$ cat src/rtl/int_root.sv
// Sequential integer n-th root: out = floor(inx^(1/inn)), built MSB-first by binary search
// with one saturating 16x16 multiply per cycle. Optional `exact` output under ROOT_EXACT_EN.
module int_root (
  input  logic        clk,
  input  logic        nrst,
  input  logic        start,
  input  logic [15:0] inx,
  input  logic [7:0]  inn,
  output logic [15:0] out,
  output logic        ready,
  output logic        err
`ifdef ROOT_EXACT_EN
  ,
  output logic        exact
`endif
);

  typedef enum logic [2:0] {
    S_IDLE,
    S_CHECK,
    S_TRY,
    S_MUL,
    S_DONE
  } state_t;

  state_t      r_state;
  logic [15:0] r_y;
  logic [7:0]  r_n;
  logic [15:0] r_r;
  logic [15:0] r_c;
  logic [15:0] r_p;
  logic [7:0]  r_cnt;
  logic [3:0]  r_i;
  logic [15:0] r_out;
  logic        r_ready;
  logic        r_err;
`ifdef ROOT_EXACT_EN
  logic        r_flag;
  logic        r_exact;
`endif

  logic [15:0] w_cand;
  logic [31:0] w_prod;
  logic        w_last;

  // A partial power that leaves 16 bits or exceeds the radicand can only grow, so reject.
  function automatic logic over_limit(input logic [31:0] prod, input logic [15:0] lim);
    return (prod[31:16] != 16'd0) || (prod[15:0] > lim);
  endfunction

  assign w_cand = r_r | (16'd1 << r_i);
  assign w_prod = {16'd0, r_p} * {16'd0, r_c};
  assign w_last = (r_i == 4'd0);

  always_ff @(posedge clk or negedge nrst) begin
    if (!nrst) begin
      r_state <= S_IDLE;
      r_y     <= 16'd0;
      r_n     <= 8'd0;
      r_r     <= 16'd0;
      r_c     <= 16'd0;
      r_p     <= 16'd0;
      r_cnt   <= 8'd0;
      r_i     <= 4'd0;
      r_out   <= 16'd0;
      r_ready <= 1'b1;
      r_err   <= 1'b0;
`ifdef ROOT_EXACT_EN
      r_flag  <= 1'b0;
      r_exact <= 1'b0;
`endif
    end else begin
      case (r_state)
        S_IDLE: begin
          if (start) begin
            r_y     <= inx;
            r_n     <= inn;
            r_r     <= 16'd0;
            r_i     <= 4'd15;
            r_ready <= 1'b0;
            r_state <= S_CHECK;
`ifdef ROOT_EXACT_EN
            r_flag  <= 1'b0;
`endif
          end
        end

        S_CHECK: begin
          if (r_n == 8'd0) begin
            r_out   <= 16'hFFFF;
            r_err   <= 1'b1;
            r_ready <= 1'b1;
            r_state <= S_IDLE;
`ifdef ROOT_EXACT_EN
            r_exact <= 1'b0;
`endif
          end else if (r_n == 8'd1 || r_y == 16'd0 || r_y == 16'd1) begin
            // For n=1 the root is y; for y in {0,1} it is also y.
            r_out   <= r_y;
            r_err   <= 1'b0;
            r_ready <= 1'b1;
            r_state <= S_IDLE;
`ifdef ROOT_EXACT_EN
            r_exact <= 1'b1;
`endif
          end else begin
            r_state <= S_TRY;
          end
        end

        S_TRY: begin
          r_c <= w_cand;
          if (w_cand == 16'd1) begin
            // 1^n = 1 <= y (y >= 2 here), and cannot equal y.
            r_r     <= w_cand;
`ifdef ROOT_EXACT_EN
            r_flag  <= 1'b0;
`endif
            if (w_last) r_state <= S_DONE;
            else begin
              r_i     <= r_i - 4'd1;
              r_state <= S_TRY;
            end
          end else begin
            r_p     <= 16'd1;
            r_cnt   <= r_n;
            r_state <= S_MUL;
          end
        end

        S_MUL: begin
          if (over_limit(w_prod, r_y)) begin
            if (w_last) r_state <= S_DONE;
            else begin
              r_i     <= r_i - 4'd1;
              r_state <= S_TRY;
            end
          end else if (r_cnt == 8'd1) begin
            r_r     <= r_c;
`ifdef ROOT_EXACT_EN
            r_flag  <= (w_prod[15:0] == r_y);
`endif
            if (w_last) r_state <= S_DONE;
            else begin
              r_i     <= r_i - 4'd1;
              r_state <= S_TRY;
            end
          end else begin
            r_p   <= w_prod[15:0];
            r_cnt <= r_cnt - 8'd1;
          end
        end

        S_DONE: begin
          r_out   <= r_r;
          r_err   <= 1'b0;
          r_ready <= 1'b1;
          r_state <= S_IDLE;
`ifdef ROOT_EXACT_EN
          r_exact <= r_flag;
`endif
        end

        default: r_state <= S_IDLE;
      endcase
    end
  end

  assign out   = r_out;
  assign ready = r_ready;
  assign err   = r_err;
`ifdef ROOT_EXACT_EN
  assign exact = r_exact;
`endif

endmodule

$ cat config.mk
export PLATFORM = asap7
export DESIGN_NAME = int_root
export DESIGN_NICKNAME = d
export VERILOG_FILES = /design/src/rtl/int_root.sv
export SDC_FILE = /design/constraint.sdc
export NUM_CORES = 1
export LEC_CHECK = 0
export ABC_AREA = 0
export BUFFER_PORTS_ARGS = -buffer_cell BUFx3_ASAP7_75t_R
export CAP_MARGIN = 20
export CORE_AREA = 1.2 1.2 18 24.9
export CORNER = WC
export DETAILED_ROUTE_END_ITERATION = 8
export DIE_AREA = 0 0 19.2 26.1
export GPL_TIMING_DRIVEN = 0
export PLACE_DENSITY = 0.76
export SETUP_SLACK_MARGIN = 40.0
export SYNTH_ARGS = -nofsm -noshare
export SYNTH_HDL_FRONTEND = slang
export SYNTH_SLANG_ARGS = --single-unit
$ cat constraint.sdc
# times in ps, capacitances in fF
create_clock -name clk -period 1430 [get_ports clk]
set_input_delay 286 -clock clk [delete_from_list [all_inputs] [get_ports clk]]
set_output_delay 286 -clock clk [all_outputs]
set_load 1 [all_outputs]
==> flow_summary.ini, run 1 <==
[power_and_ir_drop]
pwr-share-seq_pct = 13.6
internal-power_w = 0.000569
leakage_nw = 3500
power_w = 0.00107
combPwrFrac_pct = 82.2
power_density_nw_per_um2 = 4010
p_switching_w = 0.000501
sw_frac_of_total_pct = 46.7
p_clk_share_pct = 4.3
vdd_drop_max_uv = 1870

[cells_and_area]
layout-drive-gt1-share_pct = 37.9
finish.utilization_pct = 68.2
regArea_um2 = 39.8
area_delta_synth_final_pct = 18.8
most-common-layout-cells = 391 x INVx1, 242 x NOR2x1, 186 x FAx1, 152 x BUFx2
antennaDiodeCount = 0
final_common_cell = INVx1
fin_nets = 2490
fill_cells = 1902
design_area_um2 = 268
multiInputGateArea_um2 = 162

[logic_synthesis]
post-synth-top-area-fraction_pct = 17.6
yosysTopAreaCell = DFFASRHQNx1
synthXorXnorAreaFrac_pct = 9.68
synth-compound-area-share_pct = 16.8
synthFlopType = DFFASRHQNx1
synthCells = 1934
synth_area_leaders = DFFASRHQNx1 18%, FAx1 17%, NOR2x1 11%
synthAdderAreaFrac_pct = 18.7
synth_seq_cells = 105
ys_seq_area_share_pct = 17.6
syn_avg_cell_area_um2 = 0.117
syn-cell-area_um2 = 226
yosysWarningCount = 1
async_flop_share_pct = 100
synth_simple_gate_area_share_pct = 25.3
synth_cell_types = 43
synth_comb_area_leader = simple AND/OR/NAND/NOR gates

[worst_setup_path]
worstPathRequired_ps = 1505
path_delay_family = adder cells
crit_slowest_cell = DFFASRHQNx1
cp_common_cell = FAx1
criticalPathCategory = flop to flop
cp_num_cells = 31
start_kind = flop
cp-end-kind = flop
crit_start = r_p[4]
timing.rr.start = r_p[4]
critPathMaxFanout = 10
r2r_cells = 31
slowest_delay_ps = 98
critical_path_arrival_ps = 1613
crit_buf_inv = 11

[place]
portBuffers = 44
place_ws_ps = -274
globalplace.congestion = 0.604
dpl_cell_area_um2 = 242
dp_hpwl_mm = 4.28

[cts]
cts_buffers = 9
clk_path_buf_depth = 2
htree_levels = 3
clk_latency_ps = 82
cts_sinks = 105
root_buffer = BUFx8
clkTransAtPathRegs_ps = 31
cts_tree = done

[floorplan]
ios = 45
fp.dieH_um = 26.1
die-area_um2 = 501
dieWidth_um = 19.2
initial_utilization_pct = 57.4
placementRows = 87
coreArea_um2 = 393

[sta]
slew_headroom_pct = 23.0
min_period_ps = 1538
grt_setup_unrepaired = yes
whs_ps = 83.3
setup_viol = 47
setup_slack_ps = -108
fmax_mhz = 650
worstMarginPinSlew_ps = 246
hold_viol = 0
period_share_pct = 108
report.final.slew_viol_count = 0
clock_skew_ps = 5.76

[route]
routed_wl_mm = 5.48
drt.antenna.violating_nets = 0
dr.pass1.iters = 4
dr_total_vias = 17400
post_drt_via_cell_ratio = 7.10
drc = 0
wire_per_inst_um = 2.23
drtIter0Drc = 460

[global_route]
grt_pass1_wl_mm = 8.49
grt-ovfl-total = 0
grt_max_degree = 47
grt_usage_pct = 13.3
grt_pass1_vias = 16400

[outcome]
violations = setup timing
status = finished, violations left

[run]
maxCapViolations = 0

[hold_path]
hold_start = out[15]
holdPathStages = 1
hp-class = flop to flop
## area by class of cell
type / count / area share (%)
Clock buffer: 10 / 0.664
Tap cell: 174 / 1.89
Timing Repair Buffer: 228 / 7.56
Sequential cell: 105 / 14.9
Tie cell: 105 / 1.71
Multi-Input combinational cell: 1314 / 60.3
Buffer: 122 / 6.21
Clock inverter: 6 / 0.370
Inverter: 392 / 6.40
## power by group through the flow
stage | logic (W) | clock network (W) | registers [W]
after global placement | 0.000751 | 0 | 0.000146
after CTS | 0.000856 | 0.0000461 | 0.000145
after floorplan | 0.000649 | 0 | 0.000138
after detailed placement | 0.000760 | 0 | 0.000146
after global routing | 0.000915 | 0.0000480 | 0.000147
final | 0.000882 | 0.0000456 | 0.000146
## worst paths after layout
kind | endpoint | slack [ps]
max | r_p[12] | -108
min | out[15] | 83
max reg2reg | r_p[12] | -108
min reg2reg | out[15] | 83
max in group asynchronous | r_c[14] | 1078
min in group asynchronous | out[14] | 202
## cells in the mapped netlist (4+ instances only)
cell	n
NAND3x1	6
NOR2x1	282
OR4x1	26
OA22x2	11
MAJx2	32
AND4x1	23
AND2x2	56
NAND2x1	70
AOI22x1	18
AO22x2	6
OA211x2	58
OR5x1	5
AO221x1	4
AND3x1	29
NOR3x1	5
OR2x2	72
BUFx2	103
BUFx3	14
FAx1	186
AOI21x1	29
INVx1	392
AND5x1	5
OAI22x1	5
XNOR2x2	72
AO21x1	75
OA21x2	68
AO22x1	4
DFFASRHQNx1	105
OR3x1	52
XOR2x2	63
OAI21x1	22
OA31x2	6
AO32x1	11
## sequential cells by signal (all words and copies together) (netlist names), 3 cells and up
signal and count:
r_y 16, r_state 3, out 16, r_n 8
r_i 4, r_p 16, r_cnt 8, r_r 16
r_c 16
## logic make-up (layout without fill, tap and decap cells)
family | count (synthesis) | in the layout
buffers and inverters | 514 | 758
AOI/OAI and AO/OA | 328 | 328
other | 1 | 105
and+or+nand+nor | 632 | 632
adders and majority gates | 218 | 218
xor gates and xnor gates | 136 | 136
DFF | 105 | 105
## per-stage QoR
step	instances	setup TNS, ps
5_1_grt	2456	-7122
2_1_floorplan	2038	-3307
4_1_cts	2419	-3166
3_5_place_dp	2258	-11898
3_3_place_gp	2256	-11366
6_report	2456	-4502
## timing repair
action | CTS | global route
hold buffers | 0 | 0
endpoints found under the setup margin | 47 | 47
gates cloned | 2 | 1
gates resized for setup | 192 | 34
pin swaps | 126 | 63
setup buffers | 143 | 36
## layer usage
layer,wire [µm],up-vias,global-route usage [%],part of all wire [%]
M7,0,-,0,0
M6,0,0,0,0
M5,197,0,2.94,3.6
M4,513,143,1.84,9.4
M3,3260,1167,32.9,60
M2,1510,9897,25.7,27
M1,-,6238,-,-
No activity file was read; power rests on OpenSTA's default activity.
==> inputs of run 2 (changes only) <==
--- a/config.mk
+++ b/config.mk
@@ -8,10 +8,10 @@
 export ABC_AREA = 0
 export BUFFER_PORTS_ARGS = -buffer_cell BUFx3_ASAP7_75t_R
 export CAP_MARGIN = 20
-export CORE_AREA = 1.2 1.2 18 24.9
+export CORE_AREA = 3 3 19.8 26.7
 export CORNER = WC
 export DETAILED_ROUTE_END_ITERATION = 8
-export DIE_AREA = 0 0 19.2 26.1
+export DIE_AREA = 0 0 22.8 29.7
 export GPL_TIMING_DRIVEN = 0
 export PLACE_DENSITY = 0.76
 export SETUP_SLACK_MARGIN = 40.0
==> run 2 against run 1 <==
The run still ends with setup timing unresolved. Cell area decreased by 0.52%. Final cell count down 0.33%. Core utilization is 0.43 points higher. Global-route usage down 3.6 points. Register-to-register slack worse by 15 ps. Highest routed layer unchanged.
==> flow_summary.ini, run 2 (same netlist as run 1, synthesis figures left out) <==
[cts]
htree_levels = 3
cts_sinks = 105
cts_buffers = 9
clk_latency_ps = 83
ctsHoldBuffers = 0
clk_path_buf_depth = 2
cts_tree = done
clkTransAtPathRegs_ps = 29
root_buffer = BUFx8

[worst_setup_path]
critPathMaxFanout = 10
path_delay_family = adder cells
cp_common_cell = FAx1
slowest_delay_ps = 94
crit_slowest_cell = DFFASRHQNx1
crit_buf_inv = 11
start_kind = flop
worstPathRequired_ps = 1506
criticalPathCategory = flop to flop
critical_path_arrival_ps = 1628
cp-end-kind = flop

[place]
globalplace.congestion = 0.582
portBuffers = 44
dp.cells = 2256
dp_hpwl_mm = 4.32

[route]
post_drt_via_cell_ratio = 7.11
dr_total_vias = 17400
drc = 0
wire_per_inst_um = 2.27
dr.pass1.iters = 4
drtIter0Drc = 383
drt.antenna.violating_nets = 0
routed_wl_mm = 5.57

[sta]
clock_skew_ps = 6.18
report.final.slew_viol_count = 0
setup_viol = 47
fmax_mhz = 644
setup_slack_ps = -123
slew_headroom_pct = 21.7
hold_viol = 0
grt_setup_unrepaired = yes
period_share_pct = 109
min_period_ps = 1553
whs_ps = 84.1
worstMarginPinSlew_ps = 251

[cells_and_area]
area_delta_synth_final_pct = 18.2
final_common_cell = INVx1
fin_nets = 2484
antennaDiodeCount = 0
most-common-layout-cells = 391 x INVx1, 248 x NOR2x1, 186 x FAx1, 152 x BUFx2
fin_cells = 2448
layout-drive-gt1-share_pct = 37.5
fill_cells = 1961

[global_route]
grt_max_degree = 46
grt_pass1_vias = 16800
grt-ovfl-total = 0
grt_usage_pct = 9.64
grt_pass1_wl_mm = 8.58

[power_and_ir_drop]
power_density_nw_per_um2 = 4080
vdd_drop_max_uv = 1980
leakage_nw = 3470
power_w = 0.00109

[hold_path]
hp-class = flop to flop

[floorplan]
fp.dieH_um = 29.7
coreArea_um2 = 389
dieWidth_um = 22.8
placementRows = 86
ios = 45
initial_utilization_pct = 58.0
die-area_um2 = 677

[run]
maxCapViolations = 0

[outcome]
violations = setup timing
status = finished, violations left
-- run 2: power by group --
group	internal [W]	switching (W)
sequential	0.000111	0.0000346
clock	0.0000245	0.0000238
combinational	0.000441	0.000448
total	0.000577	0.000506
-- run 2: final cells by class --
type | instances | area [µm²] | area share, %
Buffer | 122 | 16.9 | 6.32
Clock buffer | 12 | 2.16 | 0.809
Clock inverter | 4 | 0.394 | 0.148
Inverter | 392 | 17.2 | 6.44
Multi-Input combinational cell | 1314 | 161 | 60.5
Sequential cell | 105 | 39.8 | 14.9
Tap cell | 172 | 5.02 | 1.88
Tie cell | 105 | 4.59 | 1.72
Timing Repair Buffer | 222 | 19.2 | 7.21
-- run 2: final timing paths --
path	slack, ps	cells after the start	startpoint	to
worst max-delay path	-123	31	r_p[5]	r_p[14]
worst min-delay path	84	1	out[1]	out[1]
worst max register to register	-123	31	r_p[5]	r_p[14]
worst min register to register	84	1	out[1]	out[1]
max in group asynchronous	1061	3	nrst	r_cnt[6]
min in group asynchronous	203	1	nrst	r_y[14]
-- run 2: worst register-to-register path, delay by kind of cell (launching register included) --
kind | cells | stage delay (ps)
AOI/OAI and AO/OA | 5 | 217
DFF | 1 | 94
buffers and inverters | 11 | 388
and+or+nand+nor | 8 | 365
adders and majority gates | 7 | 483
-- run 2: per-stage QoR --
stage	util [%]	worst slack [ps]	TNS (ps)	instance area [µm²]
floorplan	-	-81.7	-3307	232
global placement	61.9	-263	-11271	241
detailed placement	62.1	-282	-12216	241
CTS	67.4	-91.4	-3348	262
global route	68.6	-176	-7524	267
finish	68.6	-123	-5024	267
-- run 2: timing repair --
item	in CTS	in global routing
setup buffers	136	36
setup endpoints to repair	47	47
cloned	3	1
resized for setup	196	28
pin swaps	121	74
-- run 2: per-layer routing --
layer / vias up / track usage, % / wire [µm]
M1: 6223 / - / -
M2: 9864 / 17.9 / 1520
M3: 1195 / 23.8 / 3270
M4: 116 / 1.90 / 590
M5: 0 / 2.19 / 186
M6: 0 / 0 / 0
M7: - / 0 / 0
==> inputs of run 3 (changes only) <==
--- a/config.mk
+++ b/config.mk
@@ -8,12 +8,14 @@
 export ABC_AREA = 0
 export BUFFER_PORTS_ARGS = -buffer_cell BUFx3_ASAP7_75t_R
 export CAP_MARGIN = 20
-export CORE_AREA = 3 3 19.8 26.7
+export CELL_PAD_IN_SITES_DETAIL_PLACEMENT = 0
+export CELL_PAD_IN_SITES_GLOBAL_PLACEMENT = 1
+export CORE_AREA = 3 3 21.9 29.5
 export CORNER = WC
 export DETAILED_ROUTE_END_ITERATION = 8
-export DIE_AREA = 0 0 22.8 29.7
+export DIE_AREA = 0 0 24.9 32.5
 export GPL_TIMING_DRIVEN = 0
-export PLACE_DENSITY = 0.76
+export PLACE_DENSITY = 0.77
 export SETUP_SLACK_MARGIN = 40.0
 export SYNTH_ARGS = -nofsm -noshare
 export SYNTH_HDL_FRONTEND = slang
==> run 3 against run 2 <==
The run still ends with setup timing unresolved. Wire length rose by 6.8%. Maximum frequency fell by 2.6%. Clock skew rose by 2.4 ps. Global-route usage fell by 0.88 points. Die area rose by 20%. Highest routed layer unchanged.
==> flow_summary.ini, run 3 (same netlist as run 1, synthesis figures left out) <==
[route]
drt.antenna.violating_nets = 0
dr_total_vias = 17100
dr.pass1.iters = 4
routed_wl_mm = 5.94
wire_per_inst_um = 2.44
post_drt_via_cell_ratio = 7.03
drtIter0Drc = 400
drc = 0

[worst_setup_path]
criticalPathCategory = flop to flop
critPathMaxFanout = 7
cp-end-kind = flop
worstPathRequired_ps = 1509
start_kind = flop
path_delay_family = adder cells
crit_slowest_cell = FAx1
cp_common_cell = FAx1
critical_path_arrival_ps = 1674
slowest_delay_ps = 115
crit_buf_inv = 10

[cells_and_area]
fin_nets = 2451
area_delta_synth_final_pct = 16.6
fill_cells = 2733
final_common_cell = INVx1
antennaDiodeCount = 0
design_area_um2 = 263
most-common-layout-cells = 391 x INVx1, 265 x NOR2x1, 186 x FAx1, 128 x BUFx2
layout-drive-gt1-share_pct = 35.8

[power_and_ir_drop]
combPwrFrac_pct = 81.7
vdd_drop_max_uv = 1970
pwr-share-seq_pct = 13.8
sw_frac_of_total_pct = 47.0
p_clk_share_pct = 4.4
internal-power_w = 0.000553
leakage_nw = 3350
power_density_nw_per_um2 = 3990
p_switching_w = 0.000493

[sta]
period_share_pct = 112
setup_slack_ps = -165
fmax_mhz = 627
report.final.slew_viol_count = 0
whs_ps = 83.0
grt_setup_unrepaired = yes
slew_headroom_pct = 20.2
hold_viol = 0
worstMarginPinSlew_ps = 255
min_period_ps = 1595
setup_viol = 47
clock_skew_ps = 8.60

[cts]
htree_levels = 3
cts_tree = done
cts_sinks = 105
clk_path_buf_depth = 2
cts_buffers = 9
clkTransAtPathRegs_ps = 31
root_buffer = BUFx8
clk_latency_ps = 86

[outcome]
status = finished, violations left
violations = setup timing

[floorplan]
dieWidth_um = 24.9
ios = 45
die-area_um2 = 809
fp.dieH_um = 32.5
placementRows = 97
coreArea_um2 = 494
initial_utilization_pct = 45.7

[run]
maxCapViolations = 0

[hold_path]
hp-class = flop to flop

[place]
portBuffers = 44
place_ws_ps = -324
globalplace.congestion = 0.607
dp_hpwl_mm = 4.74
dpl_cell_area_um2 = 242

[global_route]
grt_max_degree = 45
grt_pass1_vias = 16100
grt-ovfl-total = 0
grt_usage_pct = 8.77
grt_pass1_wl_mm = 8.97
[run 3: worst paths after layout]
kind	startpoint	end	slack, ps	cells after the start
worst max-delay path	r_c[7]	r_p[15]	-165	28
worst min-delay path	out[11]	out[11]	83	1
worst max register to register	r_c[7]	r_p[15]	-165	28
worst min register to register	out[11]	out[11]	83	1
max in group asynchronous	nrst	ready	1099	2
min in group asynchronous	nrst	out[6]	202	1
[run 3: final cells by class]
| cell class | count | area (µm²) | share of cell area [%] |
|---|---|---|---|
| well taps | 194 | 5.66 | 2.15 |
| plain buffers | 122 | 15.7 | 5.99 |
| inverters | 392 | 17.2 | 6.52 |
| clock buffers | 10 | 1.65 | 0.626 |
| clock inverters | 6 | 1.31 | 0.499 |
| flip-flops and latches | 105 | 39.8 | 15.1 |
| tie cells | 105 | 4.59 | 1.75 |
| multi-input cells | 1314 | 161 | 61.0 |
| repair buffers | 189 | 16.6 | 6.30 |
[run 3: worst register-to-register path: cells and delay by family, from the launching register on]
kind	cells	stage delay (ps)
buf+inv	10	394
compound gates	4	186
xor+xnor	2	135
fa+ha+maj	5	409
flops	1	109
simple gates	7	357
[run 3: repair_timing]
item / 4_1_cts / 5_1_grt
endpoints found under the setup margin: 47 / 47
gates resized for setup: 157 / 37
cloned: 2 / 1
hold buffers: 0 / 0
setup buffers: 100 / 40
pin swaps: 91 / 72
[run 3: layer usage]
layer  global-route usage, %  share of wire (%)  wire, µm  up-vias
M1                         -                  -         -     6156
M2                      15.7                 29      1720     9898
M3                      21.7                 59      3510      925
M4                      1.57                7.2       426      147
M5                      2.65                4.7       281        0
M6                         0                  0         0        0
M7                         0                  0         0        -
[run 3: power by group through the flow]
stage	clock [W]	combinational (W)	sequential (W)
floorplan	0	0.000649	0.000138
global placement	0	0.000750	0.000147
detailed placement	0	0.000756	0.000147
CTS	0.0000472	0.000834	0.000145
global route	0.0000490	0.000891	0.000148
finish	0.0000464	0.000858	0.000145
[run 3: metrics by stage]
step	utilization [%]	TNS (ps)	instances	total power [W]
finish	53.3	-7136	2437	0.00105
global route	53.3	-8752	2437	0.00109
CTS	52.3	-5951	2396	0.00103
detailed placement	49.0	-14021	2278	0.000903
global placement	48.9	-13785	2276	0.000897
floorplan	-	-3307	2038	0.000787
